File: config.mk
export PLATFORM = asap7
export DESIGN_NAME = mem_mode_engine_flat
export DESIGN_NICKNAME = d
export VERILOG_FILES = /design/src/rtl/mem_mode_engine_pkg.sv /design/src/rtl/mem_mode_engine_if.sv /design/src/rtl/mem_mode_engine_storage.sv /design/src/rtl/mem_mode_engine.sv /design/src/flat_wrapper.sv
export SDC_FILE = /design/constraint.sdc
export NUM_CORES = 1
export LEC_CHECK = 0
export BUFFER_PORTS_ARGS = -buffer_cell BUFx2_ASAP7_75t_R
export CORE_MARGIN = 2
export CORE_UTILIZATION = 30
export CORNER = BC
export CTS_BUF_LIST = BUFx8_ASAP7_75t_R BUFx16f_ASAP7_75t_R
export CTS_CLUSTER_DIAMETER = 20
export CTS_CLUSTER_SIZE = 24
export DETAILED_ROUTE_END_ITERATION = 8
export GPL_ROUTABILITY_DRIVEN = 0
export GPL_TIMING_DRIVEN = 0
export PLACE_DENSITY_LB_ADDON = 0.12
export SYNTH_ARGS = -nofsm -noshare
export SYNTH_HDL_FRONTEND = slang
export SYNTH_SLANG_ARGS = --single-unit
File: constraint.sdc
# times in ps, capacitances in fF
create_clock -name clk -period 396 [get_ports clk]
set_clock_uncertainty 10 [all_clocks]
set_input_delay 0 -clock clk [delete_from_list [all_inputs] [get_ports clk]]
set_output_delay 0 -clock clk [all_outputs]
set_load 3 [all_outputs]
File: src/rtl/mem_mode_engine_pkg.sv
// Shared types for the multi-mode storage responder (package mem_pkg).
// Holds the mode, rw and FSM encodings plus the default data width.
package mem_pkg;

  localparam int DATA_W_DEF = 32;

  typedef enum logic [2:0] {
    FIFO = 3'b000,
    LIFO = 3'b001,
    RING = 3'b010
  } mode_e;

  typedef enum logic [1:0] {
    IDLE = 2'b00,
    WR   = 2'b01,
    RD   = 2'b10,
    RW   = 2'b11
  } rw_e;

  typedef enum logic {
    ST_EMPTY  = 1'b0,
    ST_ACTIVE = 1'b1
  } state_e;

  function automatic logic mode_valid(input logic [2:0] m);
    case (m)
      FIFO, LIFO, RING: mode_valid = 1'b1;
      default:          mode_valid = 1'b0;
    endcase
  endfunction

endpackage

File: src/rtl/mem_mode_engine_if.sv
// Stimulus-side bus of the storage responder; err exists only when
// MEM_MODE_ERR_EN is defined.
interface mem_mode_engine_if #(
  parameter int DATA_W = mem_pkg::DATA_W_DEF
);
  logic [DATA_W-1:0] Din;
  logic [2:0]        mode_in;
  logic [2:0]        chip_en;
  logic [1:0]        rw;
  logic [DATA_W-1:0] Dout;
  logic              full;
  logic              empty;
`ifdef MEM_MODE_ERR_EN
  logic              err;

  modport master (output Din, mode_in, chip_en, rw, input Dout, full, empty, err);
  modport slave  (input Din, mode_in, chip_en, rw, output Dout, full, empty, err);
`else
  modport master (output Din, mode_in, chip_en, rw, input Dout, full, empty);
  modport slave  (input Din, mode_in, chip_en, rw, output Dout, full, empty);
`endif
endinterface

File: src/rtl/mem_mode_engine_storage.sv
// DEPTH x DATA_W register array, one write port and one registered read port.
// A same-address read/write collision returns the previous contents.
module mem_storage #(
  parameter int DATA_W = 32,
  parameter int DEPTH  = 16
) (
  input  logic                     clk,
  input  logic                     reset,
  input  logic                     we,
  input  logic [$clog2(DEPTH)-1:0] waddr,
  input  logic [DATA_W-1:0]        wdata,
  input  logic                     re,
  input  logic [$clog2(DEPTH)-1:0] raddr,
  output logic [DATA_W-1:0]        rdata
);
  logic [DATA_W-1:0] mem_r [DEPTH];

  // array write; contents deliberately survive reset
  always_ff @(posedge clk) begin
    if (we) begin
      mem_r[waddr] <= wdata;
    end
  end

  // read register, holds its value between reads
  always_ff @(posedge clk) begin
    if (reset) begin
      rdata <= {DATA_W{1'b0}};
    end else if (re) begin
      rdata <= mem_r[raddr];
    end
  end
endmodule

File: src/rtl/mem_mode_engine.sv
// FIFO / LIFO / overwrite-ring responder over one storage array.
// Optional sticky err output is enabled by defining MEM_MODE_ERR_EN.
module mem_mode_engine
  import mem_pkg::*;
#(
  parameter int          DATA_W  = DATA_W_DEF,
  parameter int          DEPTH   = 16,
  parameter logic [2:0]  CHIP_ID = 3'b001
) (
  input  logic           clk,
  input  logic           reset,
  mem_mode_engine_if.slave bus
);
  localparam int              ADDR_W   = $clog2(DEPTH);
  localparam logic [ADDR_W-1:0] PTR_ONE  = ADDR_W'(1);
  localparam logic [ADDR_W:0]   CNT_ONE  = (ADDR_W+1)'(1);
  localparam logic [ADDR_W:0]   CNT_ZERO = (ADDR_W+1)'(0);
  localparam logic [ADDR_W:0]   CNT_FULL = (ADDR_W+1)'(DEPTH);

  state_e              state_r, state_s;
  mode_e               mode_q_r, mode_q_s, op_mode_s;
  logic [ADDR_W-1:0]   wr_ptr_r, wr_ptr_s, rd_ptr_r, rd_ptr_s;
  logic [ADDR_W:0]     count_r, count_s;
  logic                full_r, empty_r;
  logic                req_s, ok_s, match_s, is_full_s, is_empty_s;
  logic                we_s, re_s;
  logic [ADDR_W-1:0]   waddr_s, raddr_s;
  logic [DATA_W-1:0]   dout_s;

  assign req_s      = !reset && (bus.chip_en == CHIP_ID) && (bus.rw != IDLE);
  assign ok_s       = mode_valid(bus.mode_in);
  assign match_s    = (state_r == ST_EMPTY) || (bus.mode_in == mode_q_r);
  assign is_full_s  = (count_r == CNT_FULL);
  assign is_empty_s = (count_r == CNT_ZERO);
  assign op_mode_s  = mode_e'(bus.mode_in);

  // next-state, pointer, count and storage-port decode
  always_comb begin
    state_s  = state_r;
    mode_q_s = mode_q_r;
    wr_ptr_s = wr_ptr_r;
    rd_ptr_s = rd_ptr_r;
    count_s  = count_r;
    we_s     = 1'b0;
    re_s     = 1'b0;
    waddr_s  = wr_ptr_r;
    raddr_s  = rd_ptr_r;
    if (req_s && ok_s && match_s) begin
      if (state_r == ST_EMPTY) begin
        mode_q_s = op_mode_s;
      end else begin
        mode_q_s = mode_q_r;
      end
      case (bus.rw)
        WR: begin
          if (!is_full_s) begin
            we_s     = 1'b1;
            wr_ptr_s = wr_ptr_r + PTR_ONE;
            count_s  = count_r + CNT_ONE;
          end else if (op_mode_s == RING) begin
            // overwrite the oldest entry; occupancy stays at DEPTH
            we_s     = 1'b1;
            wr_ptr_s = wr_ptr_r + PTR_ONE;
            rd_ptr_s = rd_ptr_r + PTR_ONE;
          end else begin
            we_s = 1'b0;
          end
        end
        RD: begin
          if (is_empty_s) begin
            re_s = 1'b0;
          end else if (op_mode_s == LIFO) begin
            re_s     = 1'b1;
            raddr_s  = wr_ptr_r - PTR_ONE;
            wr_ptr_s = wr_ptr_r - PTR_ONE;
            count_s  = count_r - CNT_ONE;
          end else begin
            re_s     = 1'b1;
            rd_ptr_s = rd_ptr_r + PTR_ONE;
            count_s  = count_r - CNT_ONE;
          end
        end
        RW: begin
          if (is_empty_s) begin
            we_s     = 1'b1;
            wr_ptr_s = wr_ptr_r + PTR_ONE;
            count_s  = count_r + CNT_ONE;
          end else if (op_mode_s == LIFO) begin
            // swap the top: read-before-write on the same address
            re_s    = 1'b1;
            we_s    = 1'b1;
            raddr_s = wr_ptr_r - PTR_ONE;
            waddr_s = wr_ptr_r - PTR_ONE;
          end else begin
            re_s     = 1'b1;
            we_s     = 1'b1;
            wr_ptr_s = wr_ptr_r + PTR_ONE;
            rd_ptr_s = rd_ptr_r + PTR_ONE;
          end
        end
        default: begin
          we_s = 1'b0;
          re_s = 1'b0;
        end
      endcase
      state_s = (count_s == CNT_ZERO) ? ST_EMPTY : ST_ACTIVE;
    end else begin
      state_s = state_r;
    end
  end

  // state, pointer and flag registers
  always_ff @(posedge clk) begin
    if (reset) begin
      state_r  <= ST_EMPTY;
      mode_q_r <= FIFO;
      wr_ptr_r <= {ADDR_W{1'b0}};
      rd_ptr_r <= {ADDR_W{1'b0}};
      count_r  <= CNT_ZERO;
      full_r   <= 1'b0;
      empty_r  <= 1'b1;
    end else begin
      state_r  <= state_s;
      mode_q_r <= mode_q_s;
      wr_ptr_r <= wr_ptr_s;
      rd_ptr_r <= rd_ptr_s;
      count_r  <= count_s;
      full_r   <= (count_s == CNT_FULL);
      empty_r  <= (count_s == CNT_ZERO);
    end
  end

  mem_storage #(
    .DATA_W (DATA_W),
    .DEPTH  (DEPTH)
  ) u_storage (
    .clk   (clk),
    .reset (reset),
    .we    (we_s),
    .waddr (waddr_s),
    .wdata (bus.Din),
    .re    (re_s),
    .raddr (raddr_s),
    .rdata (dout_s)
  );

  assign bus.Dout  = dout_s;
  assign bus.full  = full_r;
  assign bus.empty = empty_r;

`ifdef MEM_MODE_ERR_EN
  logic err_r, err_set_s;

  // error conditions: reserved mode, mode mismatch, dropped write/read
  always_comb begin
    err_set_s = 1'b0;
    if (req_s) begin
      if (!ok_s || !match_s) begin
        err_set_s = 1'b1;
      end else if ((bus.rw == WR) && is_full_s && (op_mode_s != RING)) begin
        err_set_s = 1'b1;
      end else if ((bus.rw == RD) && is_empty_s) begin
        err_set_s = 1'b1;
      end else begin
        err_set_s = 1'b0;
      end
    end else begin
      err_set_s = 1'b0;
    end
  end

  // sticky error flag
  always_ff @(posedge clk) begin
    if (reset) begin
      err_r <= 1'b0;
    end else if (err_set_s) begin
      err_r <= 1'b1;
    end else begin
      err_r <= err_r;
    end
  end

  assign bus.err = err_r;
`endif
endmodule
File: src/flat_wrapper.sv
// flat-port wrapper written by rule: the top's interface ports become plain ports
module mem_mode_engine_flat import mem_pkg::*;
#(
  parameter int          DATA_W  = DATA_W_DEF,
  parameter int          DEPTH   = 16,
  parameter logic [2:0]  CHIP_ID = 3'b001
)
  (clk, reset, bus_Din, bus_mode_in, bus_chip_en, bus_rw, bus_Dout, bus_full, bus_empty);
  mem_mode_engine_if #(.DATA_W(DATA_W)) bus_i ();
  input  logic clk;
  input  logic reset;
  input wire logic [$bits(bus_i.Din)-1:0] bus_Din;
  input wire logic [$bits(bus_i.mode_in)-1:0] bus_mode_in;
  input wire logic [$bits(bus_i.chip_en)-1:0] bus_chip_en;
  input wire logic [$bits(bus_i.rw)-1:0] bus_rw;
  output wire logic [$bits(bus_i.Dout)-1:0] bus_Dout;
  output wire logic [$bits(bus_i.full)-1:0] bus_full;
  output wire logic [$bits(bus_i.empty)-1:0] bus_empty;
  assign bus_i.Din = bus_Din;
  assign bus_i.mode_in = bus_mode_in;
  assign bus_i.chip_en = bus_chip_en;
  assign bus_i.rw = bus_rw;
  assign bus_Dout = bus_i.Dout;
  assign bus_full = bus_i.full;
  assign bus_empty = bus_i.empty;
  mem_mode_engine #(.DATA_W(DATA_W), .DEPTH(DEPTH), .CHIP_ID(CHIP_ID)) u_core (.clk(clk), .reset(reset), .bus(bus_i));
endmodule
==> impl_metrics.env, run 1 <==
export IMPL_synth_top_area_cell="DFFHQNx1"
export IMPL_diodes=0
export IMPL_dp_hpwl_mm=10.7
export IMPL_drive_above_1_share_pct=39.4
export IMPL_async_flop_share_pct=0
export IMPL_peakVddDrop_uv=4120
export IMPL_cts_buffer_depth=3
export IMPL_status="finished clean"
export IMPL_core_area_sq_mm=0.00136
export IMPL_worstHoldPathCells=7
export IMPL_crit_slowest_cell="DFFHQNx1"
export IMPL_cp_required_ps=454
export IMPL_ant_nets=0
export IMPL_path_buf_inv=4
export IMPL_drv_slew=0
export IMPL_r2r_slack_ps=6
export IMPL_dieArea_sq_mm=0.00168
export IMPL_leakage_nw=321
export IMPL_slew_headroom_pct=69.9
export IMPL_worst_pin_slew_ps=96.3
export IMPL_post_route_period_util_pct=98.6
export IMPL_grt_max_degree=25
export IMPL_clockRootBuffer="BUFx8"
export IMPL_cap_violations=0
export IMPL_cts_sinks=563
export IMPL_min_from="bus_chip_en[2]"
export IMPL_yosys_top_cells_area="DFFHQNx1 (40%), OA21x2 (14%), AOI211x1 (11%)"
export IMPL_min_period_ps=390
export IMPL_critical_path_top_delay_family="simple AND/OR/NAND/NOR gates"
export IMPL_yosysWarnings=1
export IMPL_area_growth_pct=11.1
export IMPL_end_kind="register"
export IMPL_r2r_start="u_core.count_r[2]$_SDFF_PP0_"
export IMPL_setup_tns_ps=0
export IMPL_postSynthAreaPerCell_sq_um=0.133
export IMPL_crit_type="register to register"
export IMPL_cts_inserted_buffers=27
export IMPL_cpPeakStageDelay_ps=38
export IMPL_final_area_sq_um=456
export IMPL_gr_total_overflow=0
export IMPL_synth_top_cells_by_count="DFFHQNx1 (563), OA21x2 (548), INVx1 (310)"
export IMPL_yosysUniqueCellTypes=39
export IMPL_holdWs_ps=9.51
export IMPL_hold_path_class="input port to register"
export IMPL_die_w_um=41.0
export IMPL_fp_dieH_um=41.0
export IMPL_post_cts_setup_buffers=0
export IMPL_dr_total_vias=31600
export IMPL_cp_arrival_ps=448
export IMPL_start_util_pct=30.3
export IMPL_p_per_area_mw_per_mm2=8250
export IMPL_path_max_fanout=10
export IMPL_clkLatencyLatePin_ps=83
export IMPL_hold_end="u_core.count_r[2]$_SDFF_PP0_"
export IMPL_grt_pass1_wl_mm=19.1
export IMPL_crit_path_frequent_cell="BUFx2"
export IMPL_yosys_register_bits=563
export IMPL_cts_clk_slew_worst_paths_ps=15
export IMPL_core_rowCount=136
export IMPL_htreeDepth=1
export IMPL_syn_num_nets=3122
export IMPL_fill_cells=6451
export IMPL_drt_pass1_iter_count=4
export IMPL_wl_per_cell_um=3.67
export IMPL_io_buffers=72
export IMPL_grt_pass1_vias=27200
export IMPL_rsz0062_at_grt="no"
export IMPL_path_cells="BUFx4f, AND5x2, NOR2x1, AND5x1, BUFx3, BUFx2, BUFx2, OA21x2, AOI211x1, OR5x1, AND4x1"
export IMPL_rr_worst_depth=11
export IMPL_vias_per_cell=8.28
export IMPL_startpoint_type="register"
export IMPL_synth_main_ff_cell="DFFHQNx1"
export IMPL_postRouteWirelength_mm=14.0
export IMPL_cts_tree="built"
export IMPL_place_area_sq_um=426
export IMPL_reg2reg_to="u_core.u_storage.rdata[18]$_SDFFE_PP0P_"
export IMPL_yosysMostFrequentCell="DFFHQNx1"
export IMPL_nets=3521
export IMPL_io_pins=76
export IMPL_fmax_ghz=2.56
export IMPL_drt_initial_drc_count=534
export IMPL_finalHoldViolCount=0
export IMPL_drc=0
export IMPL_fin_util_pct=33.6
export IMPL_yosysSeqAreaShare_pct=40.0
export IMPL_synth_area_sq_um=411
export IMPL_synth_top_cell_area_share_pct=40.0
export IMPL_setup_viol=0
export IMPL_synthCells=3080
export IMPL_track_usage_pct=9.61
-- power breakdown --
| part | internal (mW) | total [mW] | switching, mW |
|---|---|---|---|
| clock | 0.599 | 1.35 | 0.747 |
| sequential | 2.17 | 2.19 | 0.0175 |
| combinational | 0.115 | 0.228 | 0.113 |
| total | 2.88 | 3.76 | 0.878 |
-- area by class of cell --
cell class	instances	area [sq um]	area share, %
well taps	341	9.94	2.18
multi-input cells	1890	204	44.8
clock inverters	2	0.219	0.0480
clock buffers	27	8.22	1.80
flip-flops and latches	563	164	36.0
inverters	310	13.6	2.97
repair buffers	370	27.0	5.92
plain buffers	317	28.5	6.25
-- state kept, by name (all words and copies together) (netlist names) --
register	count
u_core.bus.empty	1
u_core.bus.full	1
u_core.count_r	5
u_core.mode_q_r	3
u_core.rd_ptr_r	4
u_core.state_r	1
u_core.u_storage.mem_r	512
u_core.u_storage.rdata	32
u_core.wr_ptr_r	4
-- cells by family (layout without fill, tap and decap cells) --
group | count (synthesis) | count (layout) | synth area share, %
buffers and inverters | 627 | 1026 | 10.2
xor gates and xnor gates | 20 | 20 | 0.788
AOI/OAI and AO/OA | 1167 | 1167 | 33.2
and+or+nand+nor | 703 | 703 | 15.8
DFF | 563 | 563 | 40.0
-- cell usage in the layout, fill, tap and decap left out, types with 2 or more instances in the layout --
cell	Yosys	final
BUFx2	198	568
DFFHQNx1	563	562
OA21x2	548	548
INVx1	310	310
AO21x1	284	284
NAND2x1	281	281
AOI211x1	254	254
AND3x1	237	237
BUFx3	69	68
OR5x1	56	56
OR4x1	36	36
BUFx6f	35	35
AND2x2	35	35
AOI21x1	27	27
OA211x2	26	26
BUFx16f	0	24
AND4x1	16	16
XNOR2x2	13	13
NOR2x1	11	11
OA31x2	11	11
AND5x1	11	11
OR3x1	9	9
BUFx4f	7	8
BUFx12f	8	8
OR2x2	5	5
XOR2x2	5	5
OAI21x1	5	5
OAI22x1	3	3
AO32x1	3	3
BUFx8	0	3
AND5x2	2	2
XNOR2x1	2	2
AND3x2	2	2
-- worst reg2reg max path: stages (launching register included) --
cell and delay [ps]:
DFFHQNx1 38, BUFx4f 18, AND5x2 38, NOR2x1 29
AND5x1 30, BUFx3 20, BUFx2 49, BUFx2 40
OA21x2 31, AOI211x1 22, OR5x1 30, AND4x1 23
-- layer usage --
layer,up-vias,wire length [um],track usage (%)
M7,-,0,0
M6,0,0,0
M5,2,341,1.48
M4,141,680,1.05
M3,1453,7130,20.9
M2,18600,5860,22.8
M1,11400,-,-
-- how the worst max path moves through the flow --
| stage | startpoint | endpoint | slack, ps | cells past startpoint |
|---|---|---|---|---|
| floorplan | u_core.count_r[3]$_SDFF_PP0_ | u_core.u_storage.mem_r[0][23]$_DFFE_PP_ | 80 | 11 |
| global placement | u_core.count_r[4]$_SDFF_PP0_ | u_core.u_storage.rdata[30]$_SDFFE_PP0P_ | 15 | 11 |
| detailed placement | u_core.count_r[4]$_SDFF_PP0_ | u_core.u_storage.rdata[30]$_SDFFE_PP0P_ | 14 | 11 |
| CTS | u_core.count_r[4]$_SDFF_PP0_ | u_core.u_storage.rdata[11]$_SDFFE_PP0P_ | 12 | 11 |
| global route | u_core.count_r[2]$_SDFF_PP0_ | u_core.u_storage.rdata[12]$_SDFFE_PP0P_ | 0.4 | 11 |
| finish | u_core.count_r[2]$_SDFF_PP0_ | u_core.u_storage.rdata[18]$_SDFFE_PP0P_ | 6 | 11 |
-- through the flow --
step | cells | setup slack (ps) | power, mW
2_1_floorplan | 3080 | 80.3 | 2.39
5_1_grt | 3820 | 0.387 | 3.84
4_1_cts | 3820 | 11.6 | 3.78
3_3_place_gp | 3493 | 15.1 | 2.44
3_5_place_dp | 3493 | 13.8 | 2.44
6_report | 3820 | 5.71 | 3.76
-- repair_timing --
| action | CTS | global route |
|---|---|---|
| hold endpoints to repair | 563 | 0 |
| gates resized for setup | 0 | 2 |
| setup endpoints to repair | 0 | 2 |
| hold buffers | 298 | 0 |
No activity file was read; power rests on OpenSTA's default activity.
==> run 2: changes to the inputs <==
Settings changed: SYNTH_HIERARCHICAL set to 1, SYNTH_MINIMUM_KEEP_SIZE set to 0.
==> run 2 against run 1 <==
Against the previous run: sequential share of layout area rose by 3.4 points; sequential cell count did not move; utilization rose by 0.44 points; worst hold slack got worse by 1.7 ps; final cell count fell by 4.8%; combinational power rose by 29%; synthesized cell count fell by 4.6%; maximum frequency rose by 1.1%; register-to-register slack improved by 4 ps; routed wire length fell by 17%; critical path type unchanged; power rose by 2.0%.
==> impl_metrics.env, run 2 <==
export IMPL_power_mw=3.83
export IMPL_dp_hpwl_mm=8.19
export IMPL_routed_wl_m4_um=839
export IMPL_syn_num_nets=2981
export IMPL_cap_violations=0
export IMPL_power_switching_uw=892
export IMPL_fill_cells=5839
export IMPL_startpoint="u_core/mode_q_r[1]$_SDFFE_PP0P_"
export IMPL_io_buffers=72
export IMPL_cp_arrival_ps=451
export IMPL_synth_area_sq_um=373
export IMPL_cts_buffer_depth=3
export IMPL_yosysWarnings=34
export IMPL_leakage_nw=283
export IMPL_min_period_ps=386
export IMPL_pre_cts_ws_ps=-6.64
export IMPL_diodes=0
export IMPL_grt_pass1_wl_mm=16.4
export IMPL_instances_no_fill=3637
export IMPL_r2r_start="u_core/mode_q_r[1]$_SDFFE_PP0P_"
export IMPL_grt_max_degree=25
export IMPL_routedLengthm2_mm=5.02
export IMPL_io_pins=76
export IMPL_final_cell_mix="DFFHQNx1 (562), BUFx2 (524), AO21x1 (524)"
export IMPL_yosysSeqAreaShare_pct=44.0
export IMPL_ant_nets=0
export IMPL_core_area_sq_mm=0.00122
export IMPL_fp_dieH_um=39.2
export IMPL_clkLatencyLatePin_ps=80
export IMPL_synth_top_area_cell="DFFHQNx1"
export IMPL_cts_sinks=563
export IMPL_reg_largest_list="u_core/u_storage/mem_r: 512 flops, u_core/u_storage/rdata: 32 flops, u_core/count_r: 5 flops"
export IMPL_fmax_ghz=2.59
export IMPL_postSynthAreaPerCell_sq_um=0.127
export IMPL_p_int_mw=2.94
export IMPL_drv_slew=0
export IMPL_drive_above_1_share_pct=28.8
export IMPL_worst_slack_ps=9.95
export IMPL_synthCells=2939
export IMPL_setup_tns_ps=0
export IMPL_path_max_fanout=10
export IMPL_wl_m3_mm=5.62
export IMPL_cts_clk_slew_worst_paths_ps=20
export IMPL_area_growth_pct=11.9
export IMPL_post_route_period_util_pct=97.5
export IMPL_dr_total_vias=28100
export IMPL_end_kind="register"
export IMPL_pwr_share_comb_pct=7.7
export IMPL_track_usage_pct=8.82
export IMPL_switching_share_pct=23.3
export IMPL_p_clk_share_pct=34.7
export IMPL_p_per_area_mw_per_mm2=9200
export IMPL_yosys_top_cells_area="DFFHQNx1 (44%), AO21x1 (12%), NOR2x1 (12%)"
export IMPL_vias_per_cell=7.72
export IMPL_largest_reg_flops=512
export IMPL_cp_required_ps=461
export IMPL_peakVddDrop_uv=3930
export IMPL_wl_per_cell_um=3.21
export IMPL_dieArea_sq_mm=0.00154
export IMPL_regMostFlops="u_core/u_storage/mem_r"
export IMPL_status="finished clean"
export IMPL_cts_inserted_buffers=27
export IMPL_synth_main_ff_cell="DFFHQNx1"
export IMPL_yosysUniqueCellTypes=39
export IMPL_worst_pin_slew_ps=84.3
export IMPL_crit_type="register to register"
export IMPL_yosysMostFrequentCell="DFFHQNx1"
export IMPL_place_inst=3334
export IMPL_pwr_share_seq_pct=57.7
export IMPL_min_from="bus_Din[29]"
export IMPL_nets=3357
export IMPL_postRouteWirelength_mm=11.7
export IMPL_drt_pass1_iter_count=6
export IMPL_startpoint_type="register"
export IMPL_synth_top_cells_by_count="DFFHQNx1 (563), AO21x1 (524), NOR2x1 (522)"
export IMPL_core_rowCount=129
export IMPL_start_util_pct=30.4
export IMPL_layout_commonest_cell="DFFHQNx1"
export IMPL_synth_top_cell_area_share_pct=44.0
export IMPL_fin_util_pct=34.1
export IMPL_drc=0
export IMPL_setup_viol=0
export IMPL_cts_tree="built"
export IMPL_slew_headroom_pct=73.7
export IMPL_htreeDepth=1
export IMPL_die_w_um=39.2
export IMPL_async_flop_share_pct=0
export IMPL_gr_total_overflow=0
export IMPL_yosys_register_bits=563
export IMPL_finalHoldViolCount=0
export IMPL_grt_pass1_vias=25200
export IMPL_hold_path_class="input port to register"
export IMPL_clockRootBuffer="BUFx8"
export IMPL_rsz0062_at_grt="yes"
export IMPL_drt_initial_drc_count=547
-- run 2: path summary, 6_finish.rpt --
check / end / slack (ps) / depth (start not counted)
worst max-delay path: u_core/u_storage/rdata[23]$_SDFFE_PP0P_ / 10 / 13
worst min-delay path: u_core/u_storage/mem_r[12][29]$_DFFE_PP_ / 8 / 8
worst max register to register: u_core/u_storage/rdata[23]$_SDFFE_PP0P_ / 10 / 13
worst min register to register: u_core/mode_q_r[2]$_SDFFE_PP0P_ / 31 / 2
-- run 2: per-layer routing --
| layer | share of wire, % | global-route usage, % |
|---|---|---|
| M2 | 43 | 21.5 |
| M3 | 48 | 18.3 |
| M4 | 7.2 | 1.74 |
| M5 | 1.8 | 1.07 |
| M6 | 0 | 0 |
| M7 | 0 | 0 |
-- run 2: cell type report --
type | instances | area (sq um) | area share [%]
multi-input combinational | 1879 | 179 | 42.8
sequential | 563 | 164 | 39.4
timing repair buffer | 348 | 25.5 | 6.12
buffer | 249 | 19.9 | 4.76
inverter | 247 | 10.9 | 2.61
tap | 323 | 9.42 | 2.26
clock buffer | 27 | 8.22 | 1.97
clock inverter | 1 | 0.408 | 0.0979
-- run 2: metrics by stage --
stage | cell area (sq um) | hold WS (ps)
global route | 417 | 1.07
global placement | 387 | -0.797
finish | 417 | 7.83
CTS | 416 | 0.271
floorplan | 373 | -6.42
detailed placement | 387 | -0.112
-- run 2: power groups by stage --
stage	combinational [mW]	clock (mW)	sequential, mW
3_3_place_gp	0.237	0	2.29
4_1_cts	0.294	1.35	2.21
2_1_floorplan	0.175	0	2.29
5_1_grt	0.307	1.40	2.21
3_5_place_dp	0.237	0	2.29
6_report	0.293	1.33	2.21
-- run 2: cells by family (layout without fill, tap and decap cells) --
| group | after synthesis | in the layout | share of synthesized area (%) |
|---|---|---|---|
| AO/OA/AOI/OAI | 853 | 853 | 23.1 |
| XOR/XNOR | 13 | 13 | 0.559 |
| buffers and inverters | 497 | 872 | 8.14 |
| flip-flops | 563 | 563 | 44.0 |
| AND/OR/NAND/NOR | 1013 | 1013 | 24.2 |
-- run 2: timing repair --
action / CTS / global route
setup endpoints to repair: 21 / 37
gates cloned: 0 / 1
setup buffers: 1 / 6
endpoints found under the hold margin: 563 / 0
pin swaps: 0 / 3
hold buffers: 268 / 0
resized for setup: 5 / 20
-- run 2: worst max-delay path, stage by stage (launching register included) --
cell and delay (ps):
DFFHQNx1 46, AND2x2 19, OR3x1 25, AO221x2 33
OR3x2 36, NAND2x1 11, OA21x2 18, BUFx6f 17
BUFx12f 18, BUFx6f 16, NAND2x1 8, OA211x2 30
OR4x1 33, OA211x2 32
